==> src/rtl/cordic_req_arbiter.sv <==
// Round-robin front end that shares one cordic_top among NUM_REQ requesters.
// Owner tags of in-flight operations are queued in issue order so each core
// result can be steered back to the requester that issued it.
module cordic_req_arbiter #(
   parameter int unsigned NUM_REQ         = 4,
   parameter int unsigned TOTAL_WIDTH     = 49,
   parameter int unsigned MAX_OUTSTANDING = 4
) (
   input  logic                             i_clk,
   input  logic                             i_rst_n,
   input  logic [NUM_REQ-1:0]               i_req_vld,
   input  logic [NUM_REQ*TOTAL_WIDTH-1:0]   i_req_data,
   output logic [NUM_REQ-1:0]               o_req_rdy,
   output logic                             o_core_vld,
   output logic [TOTAL_WIDTH-1:0]           o_core_data,
   input  logic                             i_core_vld,
   input  logic [TOTAL_WIDTH-1:0]           i_core_data,
   output logic [NUM_REQ-1:0]               o_rsp_vld,
   output logic [TOTAL_WIDTH-1:0]           o_rsp_data,
   output logic [$clog2(MAX_OUTSTANDING):0] o_inflight,
   output logic                             o_err
);

   localparam int unsigned TAG_W = (NUM_REQ > 2) ? $clog2(NUM_REQ) : 1;
   localparam int unsigned PTR_W = $clog2(MAX_OUTSTANDING);
   localparam int unsigned CNT_W = PTR_W + 1;
   localparam logic [CNT_W-1:0] MAX_CNT  = CNT_W'(MAX_OUTSTANDING);
   localparam logic [TAG_W-1:0] LAST_REQ = TAG_W'(NUM_REQ - 1);

   // Tag FIFO: owner of every operation currently inside the core
   logic [TAG_W-1:0]       r_tag_fifo [MAX_OUTSTANDING];
   logic [PTR_W-1:0]       r_wr_ptr;
   logic [PTR_W-1:0]       r_rd_ptr;
   logic [CNT_W-1:0]       r_inflight;

   logic [TAG_W-1:0]       r_rr_ptr;
   logic                   r_core_vld;
   logic [TOTAL_WIDTH-1:0] r_core_data;
   logic [NUM_REQ-1:0]     r_rsp_vld;
   logic [TOTAL_WIDTH-1:0] r_rsp_data;
   logic                   r_err;

   logic                   w_empty;
   logic                   w_pop;
   logic                   w_spurious;
   logic                   w_can_issue;
   logic                   w_found;
   logic [TAG_W-1:0]       w_winner;
   logic [TOTAL_WIDTH-1:0] w_win_data;
   logic                   w_push;
   logic [NUM_REQ-1:0]     w_rdy;
   logic [TAG_W-1:0]       w_pop_tag;

   // Inflight count doubles as FIFO occupancy, so empty is simply zero in flight
   assign w_empty     = (r_inflight == '0);
   assign w_pop       = i_core_vld && !w_empty;
   assign w_spurious  = i_core_vld && w_empty;
   // A pop in this cycle frees the slot the new push will take
   assign w_can_issue = (r_inflight < MAX_CNT) || w_pop;
   assign w_pop_tag   = r_tag_fifo[r_rd_ptr];

   // Round-robin pick: first requester at or above rr_ptr, then wrap from 0
   always_comb begin
      w_found    = 1'b0;
      w_winner   = '0;
      w_win_data = '0;
      for (int j = 0; j < NUM_REQ; j++) begin
         if (!w_found && i_req_vld[j] && (TAG_W'(j) >= r_rr_ptr)) begin
            w_found    = 1'b1;
            w_winner   = TAG_W'(j);
            w_win_data = i_req_data[j*TOTAL_WIDTH +: TOTAL_WIDTH];
         end
      end
      for (int j = 0; j < NUM_REQ; j++) begin
         if (!w_found && i_req_vld[j]) begin
            w_found    = 1'b1;
            w_winner   = TAG_W'(j);
            w_win_data = i_req_data[j*TOTAL_WIDTH +: TOTAL_WIDTH];
         end
      end
   end

   // Grant the winner whenever a credit is available
   always_comb begin
      w_rdy = '0;
      if (w_found && w_can_issue) begin
         w_rdy = NUM_REQ'(1) << w_winner;
      end
   end

   assign w_push    = w_found && w_can_issue;
   assign o_req_rdy = w_rdy;

   // Tag storage; contents are meaningless while the pointers say empty
   always_ff @(posedge i_clk) begin
      if (w_push) begin
         r_tag_fifo[r_wr_ptr] <= w_winner;
      end
   end

   // FIFO pointers and inflight count
   always_ff @(posedge i_clk or negedge i_rst_n) begin
      if (!i_rst_n) begin
         r_wr_ptr   <= '0;
         r_rd_ptr   <= '0;
         r_inflight <= '0;
      end else begin
         if (w_push) begin
            r_wr_ptr <= r_wr_ptr + 1'b1;
         end
         if (w_pop) begin
            r_rd_ptr <= r_rd_ptr + 1'b1;
         end
         if (w_push && !w_pop) begin
            r_inflight <= r_inflight + 1'b1;
         end else if (w_pop && !w_push) begin
            r_inflight <= r_inflight - 1'b1;
         end
      end
   end

   // Issue path: registered request to the core and round-robin advance
   always_ff @(posedge i_clk or negedge i_rst_n) begin
      if (!i_rst_n) begin
         r_core_vld  <= 1'b0;
         r_core_data <= '0;
         r_rr_ptr    <= '0;
      end else begin
         r_core_vld <= w_push;
         if (w_push) begin
            r_core_data <= w_win_data;
            r_rr_ptr    <= (w_winner == LAST_REQ) ? '0 : w_winner + 1'b1;
         end
      end
   end

   // Return path: steer core result to its owner; flag results with no owner
   always_ff @(posedge i_clk or negedge i_rst_n) begin
      if (!i_rst_n) begin
         r_rsp_vld  <= '0;
         r_rsp_data <= '0;
         r_err      <= 1'b0;
      end else begin
         r_rsp_vld <= w_pop ? (NUM_REQ'(1) << w_pop_tag) : '0;
         if (w_pop) begin
            r_rsp_data <= i_core_data;
         end
         if (w_spurious) begin
            r_err <= 1'b1;
         end
      end
   end

   assign o_core_vld  = r_core_vld;
   assign o_core_data = r_core_data;
   assign o_rsp_vld   = r_rsp_vld;
   assign o_rsp_data  = r_rsp_data;
   assign o_inflight  = r_inflight;
   assign o_err       = r_err;

endmodule

==> config.mk <==
export PLATFORM = ihp-sg13g2
export DESIGN_NAME = cordic_req_arbiter
export DESIGN_NICKNAME = d
export VERILOG_FILES = /design/src/rtl/cordic_req_arbiter.sv
export SDC_FILE = /design/constraint.sdc
export NUM_CORES = 1
export LEC_CHECK = 0
export BUFFER_PORTS_ARGS = -buffer_cell sg13g2_buf_2
export CAP_MARGIN = 10
export CORE_MARGIN = 35
export CORE_UTILIZATION = 39
export DETAILED_ROUTE_END_ITERATION = 10
export GPL_TIMING_DRIVEN = 0
export PLACE_DENSITY = 0.71
export RECOVER_POWER = 100
export SLEW_MARGIN = 10
export SYNTH_ARGS = -nofsm -noshare
export SYNTH_HDL_FRONTEND = slang
export SYNTH_SLANG_ARGS = --single-unit
==> constraint.sdc <==
create_clock -name i_clk -period 1.5 [get_ports i_clk]
set_input_delay 0.3 -clock i_clk [delete_from_list [all_inputs] [get_ports i_clk]]
set_output_delay 0.3 -clock i_clk [all_outputs]
set_load 0.01 [all_outputs]
==> ihp-sg13g2_excerpts/config.mk <==
# Excerpt of ihp-sg13g2/config.mk
# The design's config.mk overrides what is set with ?=.
export DONT_USE_CELLS += \
sg13g2_lgcp_1 \
sg13g2_sighold \
sg13g2_slgcp_1 \
sg13g2_dfrbp_2
export IO_PLACER_V ?= Metal2
export IO_PLACER_H ?= Metal3
export CORE_MARGIN ?= 17.5
export PLACE_DENSITY ?= 0.65
export MIN_ROUTING_LAYER    ?= Metal2
export MAX_ROUTING_LAYER    ?= Metal5
==> ihp-sg13g2_excerpts/tech.lef <==
# Excerpt of ihp-sg13g2/lef/sg13g2_tech.lef
LAYER Metal2
  TYPE ROUTING ;
  DIRECTION VERTICAL ;
  PITCH 0.48 ;
  WIDTH 0.20 ;
END Metal2
LAYER Metal3
  TYPE ROUTING ;
  DIRECTION HORIZONTAL ;
  PITCH 0.42 ;
  WIDTH 0.20 ;
END Metal3
LAYER Metal4
  TYPE ROUTING ;
  DIRECTION VERTICAL ;
  PITCH 0.48 ;
  WIDTH 0.20 ;
END Metal4
LAYER Metal5
  TYPE ROUTING ;
  DIRECTION HORIZONTAL ;
  PITCH 0.42 ;
  WIDTH 0.20 ;
END Metal5
# Excerpt of ihp-sg13g2/lef/sg13g2_stdcell.lef
SITE CoreSite
  CLASS CORE ;
  SIZE 0.48 BY 3.78 ;
END CoreSite
==> ihp-sg13g2_excerpts/setRC.tcl <==
# Excerpt of ihp-sg13g2/setRC.tcl
# Resistance in kohm and capacitance in pF, per um of wire. Final timing uses extracted values instead.
set_layer_rc -layer Metal2 -resistance 2.53519E-03 -capacitance 1.69121E-04
set_layer_rc -layer Metal3 -resistance 1.54329E-03 -capacitance 1.82832E-04
set_layer_rc -layer Metal4 -resistance 6.31424E-04 -capacitance 1.66454E-04
set_layer_rc -layer Metal5 -resistance 6.84051E-04 -capacitance 8.57431E-05
set_wire_rc -signal -resistance 2.07259E-03 -capacitance 1.73072E-04
set_wire_rc -clock -resistance 2.48603E-03 -capacitance 1.44812E-04
==> ihp-sg13g2_excerpts/cells.lib <==
/* An excerpt, not the whole library; the values are those that the flow read. Cells: for some kinds
   of gate, the type with the most instances after synthesis (run 1). It also covers part of the
   worst setup path after layout (run 1). Delay tables are given for some arcs of that path, cut to
   the rows and columns near its slews and loads. Further tables are examples, with their first few
   index points only. Other cells, attributes and tables are omitted. */
/* ihp-sg13g2/lib/sg13g2_stdcell_typ_1p20V_25C.lib */
library (sg13g2_stdcell_typ_1p20V_25C) {
  delay_model : table_lookup;
  capacitive_load_unit (1,pf);
  leakage_power_unit : "1pW";
  time_unit : "1ns";
  voltage_unit : "1V";
  nom_temperature : 25;
  nom_voltage : 1.2;
  operating_conditions (sg13g2_stdcell_typ_1p20V_25C) {
    process : 1;
    temperature : 25;
    voltage : 1.2;
  }
  lu_table_template (TIMING_DELAY_7x7ds1) {
    variable_1 : input_net_transition;
    variable_2 : total_output_net_capacitance;
  }
  power_lut_template (passive_POWER_7x1ds1) {
    variable_1 : input_transition_time;
  }
  cell (sg13g2_a22oi_1) {
    area : 10.8486;
    cell_leakage_power : 138.865;
    pin (Y) {
      direction : "output";
      function : "!((A1*A2)+(B1*B2))";
      max_capacitance : 0.3;
    }
    pin (A1) {
      direction : "input";
      capacitance : 0.00310361;
      rise_capacitance : 0.00308057;
      fall_capacitance : 0.00312665;
    }
    pin (A2) {
      direction : "input";
      capacitance : 0.00309569;
      rise_capacitance : 0.00314706;
      fall_capacitance : 0.00304433;
    }
    pin (B1) {
      direction : "input";
      capacitance : 0.00303787;
      rise_capacitance : 0.00317505;
      fall_capacitance : 0.0029007;
    }
    pin (B2) {
      direction : "input";
      capacitance : 0.00301539;
      rise_capacitance : 0.00307879;
      fall_capacitance : 0.002952;
    }
  }
  cell (sg13g2_buf_1) {
    area : 7.2576;
    pin (X) {
      direction : "output";
      function : "A";
      max_capacitance : 0.3;
      timing () {
        related_pin : "A";
        timing_sense : positive_unate;
        timing_type : combinational;
        cell_fall (TIMING_DELAY_7x7ds1) {
          index_1 ("0.0186, 0.0966, 0.174");
          index_2 ("0.001, 0.0234");
          values ( \
            "0.0526983, 0.107891", \
            "0.0854813, 0.142136", \
            "0.105421, 0.163464" \
          );
        }
      }
    }
    pin (A) {
      direction : "input";
      capacitance : 0.00226339;
      rise_capacitance : 0.00229273;
      fall_capacitance : 0.00223405;
    }
  }
  cell (sg13g2_buf_8) {
    area : 23.5872;
    cell_leakage_power : 692.69;
    pin (X) {
      direction : "output";
      function : "A";
      max_capacitance : 2.4;
    }
    pin (A) {
      direction : "input";
      capacitance : 0.00856578;
      rise_capacitance : 0.00870885;
      fall_capacitance : 0.00842272;
    }
  }
  cell (sg13g2_dfrbpq_1) {
    area : 48.9888;
    cell_leakage_power : 510.516;
    pin (Q) {
      direction : "output";
      function : "IQ";
      max_capacitance : 0.3;
    }
    pin (CLK) {
      direction : "input";
      capacitance : 0.00276968;
      rise_capacitance : 0.00296935;
      fall_capacitance : 0.00253673;
      internal_power () {
        rise_power (passive_POWER_7x1ds1) {
          index_1 ("0.0186, 0.0966");
          values ( \
            "0.0110468, 0.0106605" \
          );
        }
      }
    }
    pin (D) {
      direction : "input";
      capacitance : 0.00141962;
      rise_capacitance : 0.00140953;
      fall_capacitance : 0.00142972;
    }
    pin (RESET_B) {
      direction : "input";
      capacitance : 0.00508666;
      rise_capacitance : 0.00509659;
      fall_capacitance : 0.00507838;
    }
    ff (IQ,IQN) {
      clear : "RESET_B'";
      clocked_on : "CLK";
      next_state : "D";
    }
  }
  cell (sg13g2_dfrbpq_2) {
    area : 50.8032;
    pin (Q) {
      direction : "output";
      function : "IQ";
      max_capacitance : 0.6;
      timing () {
        related_pin : "CLK";
        timing_sense : non_unate;
        timing_type : rising_edge;
        cell_fall (TIMING_DELAY_7x7ds1) {
          index_1 ("0.0186, 0.0966");
          index_2 ("0.001, 0.0468");
          values ( \
            "0.166796, 0.229169", \
            "0.204373, 0.266674" \
          );
        }
      }
    }
    pin (CLK) {
      direction : "input";
      capacitance : 0.00277906;
      rise_capacitance : 0.00297907;
      fall_capacitance : 0.00254571;
    }
    pin (D) {
      direction : "input";
      capacitance : 0.00142328;
      rise_capacitance : 0.00141333;
      fall_capacitance : 0.00143324;
    }
    pin (RESET_B) {
      direction : "input";
      capacitance : 0.00513072;
      rise_capacitance : 0.00514108;
      fall_capacitance : 0.00512209;
    }
    ff (IQ,IQN) {
      clear : "RESET_B'";
      clocked_on : "CLK";
      next_state : "D";
    }
  }
  cell (sg13g2_inv_1) {
    area : 5.4432;
    cell_leakage_power : 63.0032;
    pin (Y) {
      direction : "output";
      function : "!(A)";
      max_capacitance : 0.3;
    }
    pin (A) {
      direction : "input";
      capacitance : 0.00286745;
      rise_capacitance : 0.0029192;
      fall_capacitance : 0.00281571;
    }
  }
  cell (sg13g2_mux2_1) {
    area : 18.144;
    cell_leakage_power : 246.339;
    pin (X) {
      direction : "output";
      function : "(!S*A0)+(S*A1)";
      max_capacitance : 0.3;
    }
    pin (A0) {
      direction : "input";
      capacitance : 0.00278055;
      rise_capacitance : 0.00282301;
      fall_capacitance : 0.00273808;
    }
    pin (A1) {
      direction : "input";
      capacitance : 0.00288461;
      rise_capacitance : 0.0029269;
      fall_capacitance : 0.00284232;
    }
    pin (S) {
      direction : "input";
      capacitance : 0.00505031;
      rise_capacitance : 0.00509659;
      fall_capacitance : 0.00500403;
    }
  }
  cell (sg13g2_nand2_1) {
    area : 7.2576;
    pin (Y) {
      direction : "output";
      function : "!(A*B)";
      max_capacitance : 0.3;
      timing () {
        related_pin : "B";
        timing_sense : negative_unate;
        timing_type : combinational;
        cell_fall (TIMING_DELAY_7x7ds1) {
          index_1 ("0.0966, 0.174");
          index_2 ("0.001, 0.0234");
          values ( \
            "0.0596944, 0.16506", \
            "0.0739712, 0.196359" \
          );
        }
      }
    }
    pin (A) {
      direction : "input";
      capacitance : 0.00288593;
      rise_capacitance : 0.00292764;
      fall_capacitance : 0.00284422;
    }
    pin (B) {
      direction : "input";
      capacitance : 0.00297812;
      rise_capacitance : 0.00309603;
      fall_capacitance : 0.0028602;
    }
  }
  cell (sg13g2_nor3_2) {
    area : 16.3296;
    pin (Y) {
      direction : "output";
      function : "!(A+B+C)";
      max_capacitance : 0.6;
      timing () {
        related_pin : "C";
        timing_sense : negative_unate;
        timing_type : combinational;
        cell_rise (TIMING_DELAY_7x7ds1) {
          index_1 ("0.0186, 0.0966");
          index_2 ("0.001, 0.0468, 0.078");
          values ( \
            "0.0462979, 0.253526, 0.390759", \
            "0.0695274, 0.282839, 0.420789" \
          );
        }
      }
    }
    pin (A) {
      direction : "input";
      capacitance : 0.00575969;
      rise_capacitance : 0.00569391;
      fall_capacitance : 0.00582547;
    }
    pin (B) {
      direction : "input";
      capacitance : 0.0057518;
      rise_capacitance : 0.00575015;
      fall_capacitance : 0.00575344;
    }
    pin (C) {
      direction : "input";
      capacitance : 0.00557185;
      rise_capacitance : 0.00574315;
      fall_capacitance : 0.00540054;
    }
  }
  cell (sg13g2_o21ai_1) {
    area : 9.072;
    pin (Y) {
      direction : "output";
      function : "!((A1+A2)*B1)";
      max_capacitance : 0.3;
      timing () {
        related_pin : "A1";
        timing_sense : negative_unate;
        timing_type : combinational;
        cell_rise (TIMING_DELAY_7x7ds1) {
          index_1 ("0.0186, 0.0966");
          index_2 ("0.001, 0.0234");
          values ( \
            "0.0668415, 0.223627", \
            "0.0953483, 0.256032" \
          );
        }
      }
    }
    pin (A1) {
      direction : "input";
      capacitance : 0.00337155;
      rise_capacitance : 0.00346418;
      fall_capacitance : 0.00327892;
    }
    pin (A2) {
      direction : "input";
      capacitance : 0.0033406;
      rise_capacitance : 0.00352754;
      fall_capacitance : 0.00315366;
    }
    pin (B1) {
      direction : "input";
      capacitance : 0.00320963;
      rise_capacitance : 0.00329962;
      fall_capacitance : 0.00311964;
    }
  }
}
Word level (Yosys, flattened, before mapping). Memory sizes are Yosys's and may differ from the RTL's. Cells that the tools add are included.

Memories: 1. Input bits: 252. Output and inout bits: 111. Bits in writable memories: 8. Word-level logic and storage cells: 80. Register bits: 113.

Memory list: r_tag_fifo (depth 4, bits a word 2, read ports 1, clocked after memory_dff 0, write ports 1, line 31) `logic [TAG_W-1:0] r_tag_fifo [MAX_OUTSTANDING];`.

Add/sub/neg operators: 5. Multiplexer cells: 30. Equality and inequality tests: 1. Magnitude comparators: 4. Reductions and logical operators: 28. Shifts and indexed selects: 2.

Operators with widths (number): $mux 49 (8); $logic_and 1x1->1 (15); $mux 2 (7); $mux 1 (11); $logic_not 1->1 (10); $mux 4 (2); $shl 1x2->4 const A (2); $add 2x1->2 const B (3); $mux 3 (2); $ge 1x2->1 const A (2); $add 3x1->3 const B (1); $logic_not 3->1 (1); $lt 3x3->1 const B (1); $sub 3x1->3 const B (1); $eq 2x2->1 const B (1); $ge 2x2->1 const A (1); $reduce_bool 2->1 (1); $logic_or 1x1->1 (1).

Longest topological paths before layout. Gate-level depths: netlist (run 1).

Depth after elaboration: 31. Depth in mapped cells: 9. Gate-level depth less buffers: 6.

Least setup slack after synthesis (run 1). Ideal clock, no wire load.

Path kind: input to output. Start point: input port i_req_vld[0]. End point: output port o_req_rdy[0]. Arrival time: 0.978 ns. Path slack: 0.222 ns. Path buffers: 4. Stages: 7. Data required time: 1.200 ns. Cells stage by stage: buf_8 > nor4_2 > nand2b_2 > buf_16 > buf_16 > buf_8 > nor3_1.

Word-level cells in the longest chain between the ends: 27. Elaborated cells on any way between the ends: 35.

RTL lines: from (decl) (line 11) `input logic [NUM_REQ-1:0] i_req_vld,`; $logic_and 1x1->1 (line 68) `if (!w_found && i_req_vld[j] && (TAG_W'(j) >= r_rr_ptr)) begin`; $mux 1 (line 68); $logic_not 1->1 (line 68); $logic_and 1x1->1 (2 in series) (line 68); $mux 1 (line 68); $logic_not 1->1 (line 68); $logic_and 1x1->1 (2 in series) (line 68); $mux 1 (line 68); [9 not listed]; $logic_not 1->1 (line 75) `if (!w_found && i_req_vld[j]) begin`; $logic_and 1x1->1 (line 75); $mux 1 (line 75); $logic_not 1->1 (line 75); $logic_and 1x1->1 (line 75); $mux 2 or $mux 1 (tied branches) (line 75); $shl 1x2->4 or $logic_and 1x1->1 (tied branches) (line 87, 86); $mux 4 * (line 86) `if (w_found && w_can_issue) begin`; to (decl) (line 13) `output logic [NUM_REQ-1:0] o_req_rdy,`.

Mark *: on every way between the ends. The rest lies on a longest branch, timed or not.

Worst setup path after layout (run 1).
Start point: register r_rr_ptr[1]. End point: output port o_req_rdy[0].

Word-level cells in the longest chain between the ends: 28. Elaborated cells on any way between the ends: 38.

RTL lines: from (decl) (line 36) `logic [TAG_W-1:0] r_rr_ptr;`; from (signal assigned) (line 132) `r_rr_ptr <= (w_winner == LAST_REQ) ? '0 : w_winner + 1'b1;`; $ge 1x2->1 (line 68); $logic_and 1x1->1 (line 68); $mux 1 (line 68); $logic_not 1->1 (line 68); $logic_and 1x1->1 (2 in series) (line 68); $mux 1 (line 68); $logic_not 1->1 (line 68); $logic_and 1x1->1 (2 in series) (line 68); [10 not listed]; $logic_not 1->1 (line 75); $logic_and 1x1->1 (line 75); $mux 1 (line 75); $logic_not 1->1 (line 75); $logic_and 1x1->1 (line 75); $mux 2 or $mux 1 (tied branches) (line 75); $shl 1x2->4 or $logic_and 1x1->1 (tied branches) (line 87, 86); $mux 4 * (line 86).

Marked as above.

Cells and area after synthesis (run 1), for the excerpt's cell types.
Cells by type: dfrbpq_1 (number 121, area 5927.6 um^2); a22oi_1 (number 98, area 1063.2 um^2); mux2_1 (number 59, area 1070.5 um^2); inv_1 (number 57, area 310.3 um^2); buf_8 (number 15, area 353.8 um^2); o21ai_1 (number 13, area 117.9 um^2); nand2_1 (number 5, area 36.3 um^2); buf_1 (number 3, area 21.8 um^2); other types (23) (number 131, area 1743.6 um^2); total (number 502, area 10645.0 um^2).

Cell delays on the worst setup path of the routed design (run 1). Extracted parasitics: loads include the wires, and delays are computed at the effective capacitance, not at the whole load.

Path kind: register to output. Launch clock arrival: 0.3620 ns.

Arcs: dfrbpq_2 (timing arc CLK to Q, edges rise to fall, input wire delay 0.0000 ns, slew at the input 0.0266 ns, output load 0.0288 pF, arc delay 0.2082 ns); buf_1 (timing arc A to X, edges fall to fall, input wire delay 0.0006 ns, slew at the input 0.0567 ns, output load 0.0136 pF, arc delay 0.1000 ns); o21ai_1 (timing arc A1 to Y, edges fall to rise, input wire delay 0.0003 ns, slew at the input 0.0510 ns, output load 0.0108 pF, arc delay 0.1482 ns); nand2_1 (timing arc B to Y, edges rise to fall, input wire delay 0.0001 ns, slew at the input 0.1382 ns, output load 0.0101 pF, arc delay 0.1139 ns); buf_8 (timing arc A to X, edges fall to fall, input wire delay 0.0001 ns, slew at the input 0.0867 ns, output load 0.0197 pF, arc delay 0.1021 ns); buf_8 (timing arc A to X, edges fall to fall, input wire delay 0.0003 ns, slew at the input 0.0250 ns, output load 0.0092 pF, arc delay 0.0690 ns); nor3_2 (timing arc C to Y, edges fall to rise, input wire delay 0.0000 ns, slew at the input 0.0193 ns, output load 0.0059 pF, arc delay 0.0685 ns); buf_2 (timing arc A to X, edges rise to rise, input wire delay 0.0001 ns, slew at the input 0.0738 ns, output load 0.0191 pF, arc delay 0.1104 ns).

Arrival time: 1.2842 ns. Data required time: 1.2000 ns. Path slack: -0.0842 ns.

==> qor.yml, run 1 <==
detailed_routing:
  initialDrtViolationCount: 416
  top_layer: "Metal5"
  vias_per_cell: 6.03
  dr_wl_metal3_um: 22100
  wl_per_cell_um: 40.4
  antenna_left: 0
  drtPass1Iterations: 5
  drc: 0
  wl_metal2_um: 17400
  vias: 6118
  wl_metal4_um: 1430
  routed_wl_um: 41000
sta:
  worst_slack_ns: -0.0842
  min_period_ns: 1.58
  fmax_ghz: 0.631
  setup_violations: 1
  drv_fanout: 1
  skew_ns: 0.00488
  rsz0062_at_grt: "yes"
  slew_headroom_pct: 89.7
  worstMarginPinSlew_ns: 0.258
  finalCritPeriodShare_pct: 106
  holdWs_ns: 0.131
  final_max_slew_viol_count: 0
  hold_viol_final: 0
cts:
  h-tree-depth: 5
  cts.clk_slew.worst_paths_ns: 0.03
  cts_inserted_buffers: 49
  clockBufferDepth: 3
  hold_buffers: 0
  clockRootBuffer: "buf_8"
  tritoncts: "done"
  clk_latency_ns: 0.36
  cts.sinks: 121
grt:
  grt_antenna_before_repair: 0
  grt_overflow: 0
  grt_pass1_vias: 6477
  grt.total_usage_pct: 9.45
  grt_pass1_wl_um: 55100
  grt_max_degree: 17
logic_synthesis:
  netlist_instances: 502
  ys.flop_type: "dfrbpq_1"
  ys.warnings.count: 1
  synth_cell_type_count: 31
  syn_avg_cell_area_um2: 21.2
  synth_area_um2: 10600
  yosys_register_bits: 121
  yosysSeqAreaShare_pct: 55.7
setup_path:
  r2r_cells: 10
  r2r_end: "o_core_data[22]"
  r2r-start: "r_rr_ptr[0]"
  crit_path_end_kind: "primary output"
  start_kind: "flop"
  reg2reg_slack_ns: 0.05
  critPathKind: "flop to primary output"
  path_max_fanout: 6
  arrival_ns: 1.28
  crit_required_ns: 1.20
layout:
  syn2layout_area_growth_pct: 53.5
  final_nets: 1261
  stdcell_area_um2: 16300
  drive_gt1_share_pct: 47.6
  fill_cells: 1279
  final_common_cell: "buf_2"
  final_cell_mix: "buf_2, dfrbpq_1, a22oi_1"
  final_util_pct: 62.3
  fin_cells: 1014
  insertedDiodeCount: 0
pwr:
  peakVddDrop_uv: 16400
  power_density_nw_per_um2: 777
  p_total_uw: 12700
  p_leak_uw: 0.776
floorplan:
  die_x_um: 235
  die_y_um: 235
  fp.dieArea_um2: 55300
  start_util_pct: 40.6
  placementRows: 42
  fp.coreArea_um2: 26200
  io_pins: 363
  n_tap_cell: 0
outcome:
  violations: "fanout limit, setup timing"
  run_status: "finished, violations left"
place:
  placed_cell_area_um2: 14400
  dp_cells: 925
  port_buffers: 360
  gp_congestion: 0.641
  dpl.hpwl_um: 34000
min_path:
  min_path_type: "input pin to flop"
  hold_depth: 2
  worstHoldStart: "i_core_data[2]"
  min_to: "o_rsp_data[2]"
flow_run:
  drv_cap: 0
==> layer usage <==
layer   vias to the layer above  GRT usage (%)
Metal3                      179           18.3
Metal2                     2934           19.3
Metal4                        2          0.204
Metal5                        -              0
Metal1                     3003              -
==> repair_timing <==
item	CTS	global route
resized for setup	34	12
hold endpoints to repair	0	0
endpoints found under the setup margin	45	48
pin swaps	8	10
setup buffers	29	13
==> final cells by class <==
cell class	count	area [um2]	area share [%]
Clock buffer	49	1500	9.20
Inverter	58	328	2.01
Tie cell	8	58.1	0.355
Buffer	43	782	4.79
Clock inverter	7	38.1	0.233
Sequential cell	121	5930	36.3
Multi-Input combinational cell	274	3600	22.0
Timing Repair Buffer	454	4100	25.1
==> flip-flops by register name (all words and copies together), names as in the netlist <==
name and flops:
o_core_data 49, o_rsp_data 49, r_tag_fifo 8, o_rsp_vld 4, o_inflight 3, r_rd_ptr 2
r_rr_ptr 2, r_wr_ptr 2, o_core_vld 1, o_err 1
==> cells by family after synthesis <==
| family | share of synthesized area (%) |
|---|---|
| muxes | 10.8 |
| DFF | 55.7 |
| other | 0.0682 |
| buffers and inverters | 10.8 |
| and+or+nand+nor | 3.53 |
| AOI/OAI and AO/OA | 18.5 |
| xor gates and xnor gates | 0.682 |
==> synthesized netlist by cell type, types with 4 or more instances <==
library cell / number / area [um2]
a21oi_1: 5 / 45.4
a221oi_1: 49 / 711
buf_4: 12 / 174
o21ai_1: 13 / 118
nand2b_1: 5 / 45.4
dfrbpq_1: 121 / 5930
nand2_1: 5 / 36.3
buf_2: 15 / 136
buf_8: 15 / 354
nor2b_1: 4 / 36.3
nor3_1: 9 / 81.6
xnor2_1: 5 / 72.6
inv_1: 57 / 310
nor2_1: 8 / 58.1
mux2_1: 59 / 1070
a22oi_1: 98 / 1060
==> critical path: stages (launching register included) <==
cell,delay [ns]
dfrbpq_2,0.21
buf_1,0.10
o21ai_1,0.15
nand2_1,0.11
buf_8,0.10
buf_8,0.07
nor3_2,0.07
buf_2,0.11
==> power breakdown <==
group | switching, uW | internal [uW]
combinational | 1350 | 1340
sequential | 275 | 5310
clock | 1270 | 3170
==> per-stage QoR <==
| step | setup TNS, ns | worst slack [ns] |
|---|---|---|
| after detailed placement | -19.57 | -0.639 |
| after CTS | -0.0771 | -0.0381 |
| final | -0.0842 | -0.0842 |
| after global routing | -0.617 | -0.159 |
| after floorplan | 0 | 0.222 |
| after global placement | -50.23 | -0.484 |
==> worst max-delay path by stage <==
stage | from | to | depth (start not counted) | slack (ns)
final | r_rr_ptr[1] | o_req_rdy[0] | 7 | -0.08
after CTS | o_inflight[2] | o_req_rdy[0] | 9 | -0.04
after detailed placement | i_req_vld[1] | o_req_rdy[0] | 10 | -0.64
after global placement | i_rst_n | o_rsp_data[38] | 1 | -0.48
after global routing | r_rr_ptr[1] | o_req_rdy[0] | 7 | -0.16
after floorplan | i_req_vld[0] | o_req_rdy[0] | 7 | 0.22
Power figures use the tool's default switching activity.
==> run 2, diff against run 1 <==
--- a/config.mk
+++ b/config.mk
@@ -7,6 +7,7 @@
 export LEC_CHECK = 0
 export BUFFER_PORTS_ARGS = -buffer_cell sg13g2_buf_2
 export CAP_MARGIN = 10
+export CORE_ASPECT_RATIO = 0.9
 export CORE_MARGIN = 35
 export CORE_UTILIZATION = 39
 export DETAILED_ROUTE_END_ITERATION = 10
==> qor.yml, run 2 (synthesis gave the netlist of run 1 again) <==
floorplan:
  placementRows: 40
  start_util_pct: 40.5
  fp.dieArea_um2: 55400
  die_x_um: 244
  fp.coreArea_um2: 26300
  die_y_um: 227
  io_pins: 363
  n_tap_cell: 0
layout:
  final_nets: 1252
  insertedDiodeCount: 0
  final_common_cell: "buf_2"
  final_cell_mix: "buf_2, buf_1, dfrbpq_1"
  syn2layout_area_growth_pct: 50.3
  drive_gt1_share_pct: 36.9
grt:
  grt.total_usage_pct: 9.54
  grt_antenna_before_repair: 0
  grt_pass1_vias: 6451
  grt_pass1_wl_um: 55900
  grt_overflow: 0
  grt_max_degree: 17
setup_path:
  start_kind: "flop"
  slowest_delay_ns: 0.21
  crit_path_end_kind: "primary output"
  r2r_end: "o_core_data[20]"
  r2r-start: "r_rr_ptr[0]"
  crit_family: "simple AND/OR/NAND/NOR gates"
  critPathKind: "flop to primary output"
  r2r_cells: 9
  path_max_fanout: 7
  slowest_stage: "dfrbpq_2"
  crit_required_ns: 1.20
  cp_cell_sequence: "buf_2, nand2b_1, a21oi_2, or2_1, nand2b_1, nor3_2, buf_2"
  reg2reg_slack_ns: 0.02
  arrival_ns: 1.24
  crit_buf_inv: 2
detailed_routing:
  drtPass1Iterations: 5
  wl_metal2_um: 17500
  drc: 0
  vias: 6010
  vias_per_cell: 5.98
  antenna_left: 0
  wl_metal4_um: 849
  wl_per_cell_um: 41.0
  initialDrtViolationCount: 382
  dr_wl_metal3_um: 22800
  routed_wl_um: 41200
pwr:
  power_density_nw_per_um2: 785
  p_leak_uw: 0.779
  peakVddDrop_uv: 16000
cts:
  cts.sinks: 121
  tritoncts: "done"
  hold_buffers: 0
  clockBufferDepth: 3
  clockRootBuffer: "buf_8"
  cts_inserted_buffers: 49
  h-tree-depth: 5
  cts.clk_slew.worst_paths_ns: 0.02
  clk_latency_ns: 0.37
sta:
  finalCritPeriodShare_pct: 103
  worst_slack_ns: -0.0392
  drv_fanout: 1
  slew_headroom_pct: 90.2
  worstMarginPinSlew_ns: 0.246
  min_period_ns: 1.54
  rsz0062_at_grt: "yes"
  final_max_slew_viol_count: 0
  hold_viol_final: 0
  holdWs_ns: 0.118
  skew_ns: 0.0141
  fmax_ghz: 0.650
  setup_violations: 2
flow_run:
  drv_cap: 0
place:
  port_buffers: 360
  gp_congestion: 0.651
  dpl.hpwl_um: 34400
  pre_cts_slack_ns: -0.691
min_path:
  min_path_type: "input pin to flop"
  min_to: "o_rsp_data[46]"
  worstHoldStart: "i_core_data[46]"
  hold_depth: 2
outcome:
  run_status: "finished, violations left"
  violations: "fanout limit, setup timing"
run 2: cell count changes in the layout (fill, tap and decap cells not counted), sizes merged:
cell | previous run | this run
buf | 546 | 537
run 2: where the power goes:
group / switching (uW) / internal, uW
clock network: 1270 / 3170
registers: 274 / 5310
logic: 1350 / 1210
total: 2890 / 9680
run 2: area by class of cell:
class,instances,area (um2)
buffer,43,753
inverter,58,328
timing repair buffer,445,3800
sequential,121,5930
tie,8,58.1
fill,1371,10300
multi-input combinational,274,3590
clock inverter,7,38.1
clock buffer,49,1500
run 2: routing by layer:
metal | track usage [%] | part of all wire (%)
Metal4 | 0.132 | 2.1
Metal2 | 19.2 | 42
Metal3 | 18.8 | 55
Metal5 | 0 | 0.16
run 2: how the worst max path moves through the flow:
stage	from	endpoint	slack, ns	cells after the start
final	r_rr_ptr[1]	o_req_rdy[0]	-0.04	7
after detailed placement	i_req_vld[1]	o_req_rdy[0]	-0.69	10
after global routing	r_rr_ptr[1]	o_req_rdy[0]	-0.12	6
after global placement	i_rst_n	o_rsp_data[44]	-0.52	1
after floorplan	i_req_vld[0]	o_req_rdy[0]	0.22	7
after CTS	o_inflight[2]	o_req_rdy[0]	-0.08	9
run 2: through the flow:
stage          power (uW)  cells  utilization (%)  area, um2  TNS [ns]
3_3_place_gp         8010    869             53.2      14000    -50.78
3_5_place_dp         8130    925             54.7      14400    -21.68
4_1_cts             12700   1006             61.9      16300    -0.232
5_1_grt             13000   1005             60.9      16000     -1.04
2_1_floorplan        6860    509                -      10700         0
6_report            12600   1005             60.9      16000   -0.0491
run 2: worst reg2reg max path, delay by kind of cell (launching register included):
kind	cells	stage delay, ns
flip-flops	1	0.19
AO/OA/AOI/OAI	3	0.37
AND/OR/NAND/NOR	2	0.16
buffers and inverters	4	0.62
run 2: repair_timing:
action | 4_1_cts | 5_1_grt
endpoints found under the setup margin | 44 | 61
setup buffers | 28 | 7
gates resized for setup | 28 | 20
pin swaps | 6 | 5
==> run 3, diff against run 2 <==
--- a/config.mk
+++ b/config.mk
@@ -10,6 +10,7 @@
 export CORE_ASPECT_RATIO = 0.9
 export CORE_MARGIN = 35
 export CORE_UTILIZATION = 39
+export CTS_BUF_LIST = sg13g2_buf_4
 export DETAILED_ROUTE_END_ITERATION = 10
 export GPL_TIMING_DRIVEN = 0
 export PLACE_DENSITY = 0.71
==> qor.yml, run 3 (synthesis gave the netlist of run 1 again) <==
place:
  port_buffers: 360
  dpl.hpwl_um: 34400
  placed_cell_area_um2: 14400
  dp_cells: 925
  gp_congestion: 0.651
  pre_cts_slack_ns: -0.691
cts:
  cts.sinks: 121
  clockRootBuffer: "buf_4"
  cts_inserted_buffers: 49
  cts.clk_slew.worst_paths_ns: 0.04
  tritoncts: "done"
  clockBufferDepth: 3
  h-tree-depth: 5
  hold_buffers: 0
  clk_latency_ns: 0.39
floorplan:
  fp.coreArea_um2: 26300
  die_x_um: 244
  die_y_um: 227
  n_tap_cell: 0
  fp.dieArea_um2: 55400
  start_util_pct: 40.5
  io_pins: 363
  placementRows: 40
layout:
  drive_gt1_share_pct: 47.5
  stdcell_area_um2: 15400
  final_nets: 1249
  syn2layout_area_growth_pct: 44.4
  final_common_cell: "buf_2"
  fin_cells: 1002
  insertedDiodeCount: 0
  final_cell_mix: "buf_2, dfrbpq_1, a22oi_1"
sta:
  drv_fanout: 1
  final_max_slew_viol_count: 0
  worst_slack_ns: -0.101
  worstMarginPinSlew_ns: 0.339
  skew_ns: 0.0117
  finalCritPeriodShare_pct: 107
  setup_violations: 5
  rsz0062_at_grt: "yes"
  min_period_ns: 1.60
  slew_headroom_pct: 86.5
  hold_viol_final: 0
  fmax_ghz: 0.625
detailed_routing:
  vias_per_cell: 5.92
  initialDrtViolationCount: 340
  antenna_left: 0
  drc: 0
  routed_wl_um: 40500
  drtPass1Iterations: 5
  wl_metal2_um: 16700
  vias: 5934
  dr_wl_metal3_um: 22700
  wl_metal4_um: 1010
  wl_per_cell_um: 40.4
pwr:
  power_density_nw_per_um2: 671
  p_total_uw: 10300
  peakVddDrop_uv: 12000
  p_leak_uw: 0.800
setup_path:
  crit_path_end_kind: "primary output"
  arrival_ns: 1.30
  critPathKind: "flop to primary output"
  start_kind: "flop"
  crit_required_ns: 1.20
  path_common_cell: "buf_1"
  cp_cell_sequence: "buf_1, buf_1, o21ai_1, or2_1, nand2b_2, nor3_2, buf_2"
  path_max_fanout: 6
  slowest_stage: "dfrbpq_2"
  crit_family: "simple AND/OR/NAND/NOR gates"
  crit_buf_inv: 3
  slowest_delay_ns: 0.21
grt:
  grt_pass1_vias: 6341
  grt.total_usage_pct: 9.30
  grt_overflow: 0
  grt_pass1_wl_um: 54400
  grt_max_degree: 17
  grt_antenna_before_repair: 0
min_path:
  min_path_type: "input pin to flop"
flow_run:
  drv_cap: 0
outcome:
  violations: "fanout limit, setup timing"
  run_status: "finished, violations left"
run 3: timing repair:
action,4_1_cts,5_1_grt
endpoints found under the setup margin,44,45
pin swaps,5,6
resized for setup,27,11
setup buffers,18,10
run 3: cell type report:
cell class / count / area, um2
Tie cell: 8 / 58.1
Multi-Input combinational cell: 274 / 3600
Fill cell: 1403 / 10900
Sequential cell: 121 / 5930
Buffer: 44 / 775
Timing Repair Buffer: 441 / 3930
Clock buffer: 49 / 711
Clock inverter: 7 / 38.1
Inverter: 58 / 328
run 3: final timing paths:
kind / start / to / slack (ns) / cells after the start
min: i_core_data[37] / o_rsp_data[37] / 0.11 / 2
min reg2reg: o_err / o_err / 0.29 / 1
max in group asynchronous: i_rst_n / o_core_data[38] / 0.19 / 6
min in group asynchronous: i_rst_n / o_rsp_data[46] / 0.43 / 3
max: r_rr_ptr[1] / o_req_rdy[0] / -0.10 / 7
max reg2reg: r_rr_ptr[1] / o_core_data[39] / -0.01 / 10
run 3: report_power, final:
| group | switching (uW) | internal, uW | total [uW] |
|---|---|---|---|
| logic | 1320 | 1310 | 2630 |
| clock network | 915 | 1200 | 2120 |
| registers | 279 | 5290 | 5570 |
run 3: metal layers:
metal   track usage [%]  up-vias  part of all wire [%]
Metal5                0        -                  0.18
Metal4            0.116        8                   2.5
Metal3             18.6      166                    56
Metal2             18.4     2784                    41
Metal1                -     2976                     -
run 3: through the flow:
step	util (%)	hold WS (ns)	TNS (ns)
6_report	58.5	0.108	-0.187
5_1_grt	58.5	0.0598	-1.94
4_1_cts	58.6	0.0794	-0.270
3_5_place_dp	54.7	0.279	-21.68
3_3_place_gp	53.2	0.275	-50.78
2_1_floorplan	-	0.285	0
run 3: worst reg2reg max path, stage by stage, from the launching register on:
cell	delay, ns
dfrbpq_2	0.21
a21oi_1	0.10
nor2_2	0.05
nor3_2	0.08
buf_4	0.11
buf_1	0.08
buf_1	0.20
buf_4	0.17
buf_1	0.17
a221oi_1	0.13
a22oi_1	0.09
